--- config.mk ---
export PLATFORM = asap7
export DESIGN_NAME = mux_select_sequencer
export DESIGN_NICKNAME = d
export VERILOG_FILES = /design/src/rtl/mux_select_sequencer.sv
export SDC_FILE = /design/constraint.sdc
export NUM_CORES = 1
export LEC_CHECK = 0
export BUFFER_PORTS_ARGS = -buffer_cell BUFx2_ASAP7_75t_R
export CAP_MARGIN = 0
export CORE_MARGIN = 1.5
export CORE_UTILIZATION = 55
export CORNER = TC
export CTS_BUF_LIST = BUFx8_ASAP7_75t_R
export CTS_CLUSTER_SIZE = 14
export DETAILED_ROUTE_END_ITERATION = 10
export GPL_TIMING_DRIVEN = 0
export PLACE_DENSITY = 0.86
export SETUP_SLACK_MARGIN = 10.0
export SLEW_MARGIN = 40
export SYNTH_ARGS = -nofsm -noshare
export SYNTH_HDL_FRONTEND = slang
export SYNTH_SLANG_ARGS = --single-unit
--- constraint.sdc ---
# times in ps, capacitances in fF
create_clock -name clk -period 297 [get_ports clk]
set_input_delay 44.55 -clock clk [delete_from_list [all_inputs] [get_ports clk]]
set_output_delay 44.55 -clock clk [all_outputs]
set_load 1 [all_outputs]
--- src/rtl/mux_select_sequencer.sv ---
// Arbitrates four sources onto a 32-bit 4:1 mux, registers y and hands it downstream with valid/ready.
// Build option MUX_SEQ_RR_PRIORITY_EN: defined = round-robin arbitration, undefined = fixed priority a>b>c>d.
module mux_select_sequencer #(
  parameter int WIDTH = 32,
  parameter int SRC_N = 4
) (
  input  logic             clk,
  input  logic             rst,
  input  logic [SRC_N-1:0] req,
  input  logic [WIDTH-1:0] y,
  output logic             s1,
  output logic             s0,
  output logic [SRC_N-1:0] grant,
  output logic [SRC_N-1:0] ack,
  output logic [WIDTH-1:0] out_data,
  output logic             out_valid,
  input  logic             out_ready
);

  typedef enum logic [1:0] {
    IDLE   = 2'd0,
    SETTLE = 2'd1,
    HOLD   = 2'd2
  } state_t;

  state_t           state_q, state_d;
  logic [SRC_N-1:0] grant_q, grant_d;
  logic [SRC_N-1:0] ack_q, ack_d;
  logic [1:0]       sel_q, sel_d;
  logic [WIDTH-1:0] out_data_q, out_data_d;
  logic             out_valid_q, out_valid_d;

  logic [1:0]       arb_base;
  logic [1:0]       win_idx;
  logic             win_found;

`ifdef MUX_SEQ_RR_PRIORITY_EN
  logic [1:0]       rr_ptr_q, rr_ptr_d;
  assign arb_base = rr_ptr_q;
`else
  assign arb_base = 2'd0;
`endif

  // Scan from the highest offset down so the source nearest arb_base wins last.
  always_comb begin
    logic [1:0] idx;
    idx       = '0;
    win_idx   = '0;
    win_found = 1'b0;
    for (int k = SRC_N - 1; k >= 0; k--) begin
      idx = arb_base + k[1:0];
      if (req[idx]) begin
        win_idx   = idx;
        win_found = 1'b1;
      end
    end
  end

  always_comb begin
    state_d     = state_q;
    grant_d     = grant_q;
    sel_d       = sel_q;
    out_data_d  = out_data_q;
    out_valid_d = out_valid_q;
    ack_d       = '0;
`ifdef MUX_SEQ_RR_PRIORITY_EN
    rr_ptr_d    = rr_ptr_q;
`endif
    case (state_q)
      IDLE: begin
        if (win_found) begin
          grant_d = {{(SRC_N-1){1'b0}}, 1'b1} << win_idx;
          // Mux wiring puts b on 10 and c on 01, so the select is the index bit-swapped.
          sel_d   = {win_idx[0], win_idx[1]};
          state_d = SETTLE;
        end else begin
          grant_d = '0;
        end
      end
      SETTLE: begin
        out_data_d  = y;
        out_valid_d = 1'b1;
        state_d     = HOLD;
      end
      HOLD: begin
        if (out_valid_q && out_ready) begin
          out_valid_d = 1'b0;
          ack_d       = grant_q;
          grant_d     = '0;
          state_d     = IDLE;
`ifdef MUX_SEQ_RR_PRIORITY_EN
          rr_ptr_d    = {grant_q[3] | grant_q[2], grant_q[3] | grant_q[1]} + 2'd1;
`endif
        end
      end
      default: begin
        state_d     = IDLE;
        grant_d     = '0;
        out_valid_d = 1'b0;
      end
    endcase
  end

  always_ff @(posedge clk or posedge rst) begin
    if (rst) begin
      state_q     <= IDLE;
      grant_q     <= '0;
      ack_q       <= '0;
      sel_q       <= '0;
      out_data_q  <= '0;
      out_valid_q <= 1'b0;
`ifdef MUX_SEQ_RR_PRIORITY_EN
      rr_ptr_q    <= '0;
`endif
    end else begin
      state_q     <= state_d;
      grant_q     <= grant_d;
      ack_q       <= ack_d;
      sel_q       <= sel_d;
      out_data_q  <= out_data_d;
      out_valid_q <= out_valid_d;
`ifdef MUX_SEQ_RR_PRIORITY_EN
      rr_ptr_q    <= rr_ptr_d;
`endif
    end
  end

  assign s1        = sel_q[1];
  assign s0        = sel_q[0];
  assign grant     = grant_q;
  assign ack       = ack_q;
  assign out_data  = out_data_q;
  assign out_valid = out_valid_q;

endmodule

==> reports/metrics.sh <==
SYNTH.LIB_CELLS_USED.DISTINCT=17
TIMING.SETUP.CRITICAL_PATH_CLASS='flop to flop'
FINALCLOCKSKEW_PS=2.60
REG2REG_FROM='state_q[0]'
DPL_CELL_AREA_SQ_UM=38.4
NUMBER_OF_BUFFERS_INSERTED_DURING_CLOCK_TREE_SYNTHESIS=5
OVERFLOW_LEFT_AFTER_GLOBAL_ROUTING=0
FP.DIEH_UM=10.2
GRT_SETUP_UNREPAIRED='no'
M4_LENGTH_UM=73
FOOTPRINT_OF_THE_MULTI_INPUT_GATES_SQ_UM=8.38
SYNTH_LARGEST_TYPE_AREA_FRACTION=0.595
FF_LATCH_AREA_SQ_UM=17.1
CP_DATA_ARRIVAL_TIME_PS=262
TIMING_WORST_SLEW_PIN_VALUE_PS=75.2
FIN_AREA_SQ_UM=39.5
LAYOUT.CORE_UTILIZATION=0.784
CHIPWIDTH_UM=10.2
NUM_VIAS=2145
HOLD_CLASS='input pin to async pin'
FINAL_NET_COUNT=370
GRT_FIRST_PASS_WIRELENGTH_UM=942
FINALWEIGHTEDCONGESTION=0.514
SYNTHMOSTINSTANTIATEDCELL='INVx1_ASAP7_75t_R'
SETUP_VIOL=0
REG2REG_DEPTH=4
GRT_START_MAX_NET_PINS=19
FINAL_ANTENNA_NET_COUNT=0
FINAL_NUMBER_OF_HOLD_VIOLATING_ENDPOINTS=0
FP-ROW-COUNT=26
POST-ROUTE-PERIOD-UTIL=0.777
DETAILED_PLACE_HPWL_UM=486
IR_WORST_VDD_V=0.00473
HTREEDEPTH=2
STATIC-LEAKAGE-POWER_nW=25.7
SYNTH.TOP_CELLS.BY_COUNT='INVx1_ASAP7_75t_R, DFFASRHQNx1_ASAP7_75t_R, AO21x1_ASAP7_75t_R'
POST_SYNTHESIS_CELL_AREA_SQ_UM=28.7
NUMBER_OF_REMAINING_DRC_ERRORS=0
WORST_SLEW_MARGIN_REL=0.765
VIAS_PER_CELL=5.60
SYNTH.AVG_CELL_AREA_SQ_UM=0.146
SYNTHTOLAYOUTAREAGROWTH_PCT=37.8
START_UTIL=0.569
REG2REG_SLACK_PS=66
GLOBALROUTETOTALUTIL=0.0717
DRIVE_GT1_FRAC=0.420
FP.DIEAREA_SQ_UM=104
FINAL.SETUP.TNS_PS=0
CLOCK_PATH_BUFFERS=2
WL_M3_UM=258
POSTSYNTHREGISTERBITS=45
RANKING_OF_SYNTHESIZED_CELLS_BY_AREA='DFFASRHQNx1_ASAP7_75t_R, OA21x2_ASAP7_75t_R, AO21x1_ASAP7_75t_R, INVx1_ASAP7_75t_R, BUFx2_ASAP7_75t_R'
HOLD-WORST-SLACK_PS=10.0
WL_PER_CELL_UM=1.58
KIND_OF_CAPTURE_POINT_OF_THE_WORST_SETUP_PATH='flop'
CTS_TREE='done'
MAX_CLOCK_FREQ_MHz=4330
DIODES=0
POST-CTS-SETUP-BUFFERS=0
CTS_RESIZED=0
YOSYSWARNINGS=1
CP-START-KIND='flop'
DETAILEDROUTE.FIRSTITERATIONVIOLATIONS=50
FILLERS=267
POSTSYNTH.TOPFLOPCELL='DFFASRHQNx1_ASAP7_75t_R'
OUTCOME='finished clean'
FINALWIRELENGTH_UM=605
WL_M2_UM=223
FIRSTDRTPASSITERS=4
POSTSYNTHCELLCOUNT=197
CLOCK_LATENCY_PS=48
FINALMAXSLEWVIOLATIONS=0
R2R-END='out_data[19]'
PORT_BUFFERS=81
DRV.MAX_CAP_VIOLATION_COUNT=0
NUMBER_OF_GLOBAL_ROUTE_VIAS_BEFORE_REPAIR=2087
TIMING.CRITICAL_PATH.REQUIRED_PS=328
BIGGEST_AREA_CONSUMER_AMONG_SYNTHESIZED_CELLS='DFFASRHQNx1_ASAP7_75t_R'
PWR_DENSITY_CELL_nW_PER_UM2=23000
REPORT.POWER.TOTAL_W=0.000907
CORE_SQ_UM=50.4
CP_MAX_FO=10
NUM_IO_PINS=82
POSTSYNTH.ASYNCRESETSHARE=1.00
CTS-ROOT-BUF='BUFx8_ASAP7_75t_R'
CLOCK_SINKS=45
POSTCTSHOLDBUFS=0
PATH_CLK_SLEW_PS=17
SYNTH.YOSYS.SEQ_AREA_SHARE=0.595
MIN_PERIOD_PS=231
sequential cells by signal (all words and copies together), names as in the netlist:
| signal | count |
|---|---|
| grant | 4 |
| ack | 4 |
| state_q | 2 |
| sel_q | 2 |
| out_valid | 1 |
| out_data | 32 |
layout by cell type, fill, tap and decap left out, drive strengths merged, types with 2 or more instances in the layout:
cell,count
INV,54
OAI21,2
AO32,6
AO21,35
BUF,100
DFFASRHQN,45
OA21,34
TIEHI,45
NOR2,4
metrics by stage:
stage	setup WS [ps]	instances
floorplan	97.9	241
global placement	75.3	374
detailed placement	73.8	376
CTS	70.4	383
global route	59.6	383
finish	66.1	383
how the worst max path moves through the flow:
stage	endpoint	from	cells after the start	slack, ps
global placement	out_data[19]	state_q[0]	4	75
floorplan	out_data[0]	state_q[0]	4	98
detailed placement	out_data[19]	state_q[0]	4	74
finish	out_data[19]	state_q[0]	4	66
CTS	out_data[19]	state_q[0]	4	70
global route	out_data[19]	state_q[0]	4	60
layer usage:
metal	GRT usage	share of wire
M7	0	0
M6	0	0
M5	0.0375	0.083
M4	0.0354	0.12
M3	0.131	0.43
M2	0.151	0.37
kinds of logic (layout without fill, tap and decap cells):
kind of cell / count (synthesis) / count (layout) / synth area share
simple gates: 9 / 9 / 0.0279
buf+inv: 64 / 154 / 0.112
other cells: 1 / 45 / 0.00152
compound gates: 78 / 78 / 0.264
flops: 45 / 45 / 0.595
cell type report:
type / count / area share
repair buffers: 83 / 0.159
clock inverters: 1 / 0.00111
plain buffers: 11 / 0.0221
inverters: 53 / 0.0594
tie cells: 45 / 0.0498
clock buffers: 6 / 0.0266
flip-flops and latches: 45 / 0.432
well taps: 52 / 0.0384
multi-input cells: 87 / 0.212
where the power goes:
part	internal, W	switching [W]	total (W)
Combinational	0.000247	0.000210	0.000457
Sequential	0.000294	0.0000323	0.000326
Clock	0.0000693	0.0000545	0.000124
critical path, cell delays in order (launching register included):
cell                     delay (ps)
DFFASRHQNx1_ASAP7_75t_R          81
INVx2_ASAP7_75t_R                30
NAND2x1_ASAP7_75t_R              30
BUFx2_ASAP7_75t_R                40
OA21x2_ASAP7_75t_R               29
Note: power is estimated with default switching activity, not from simulation.
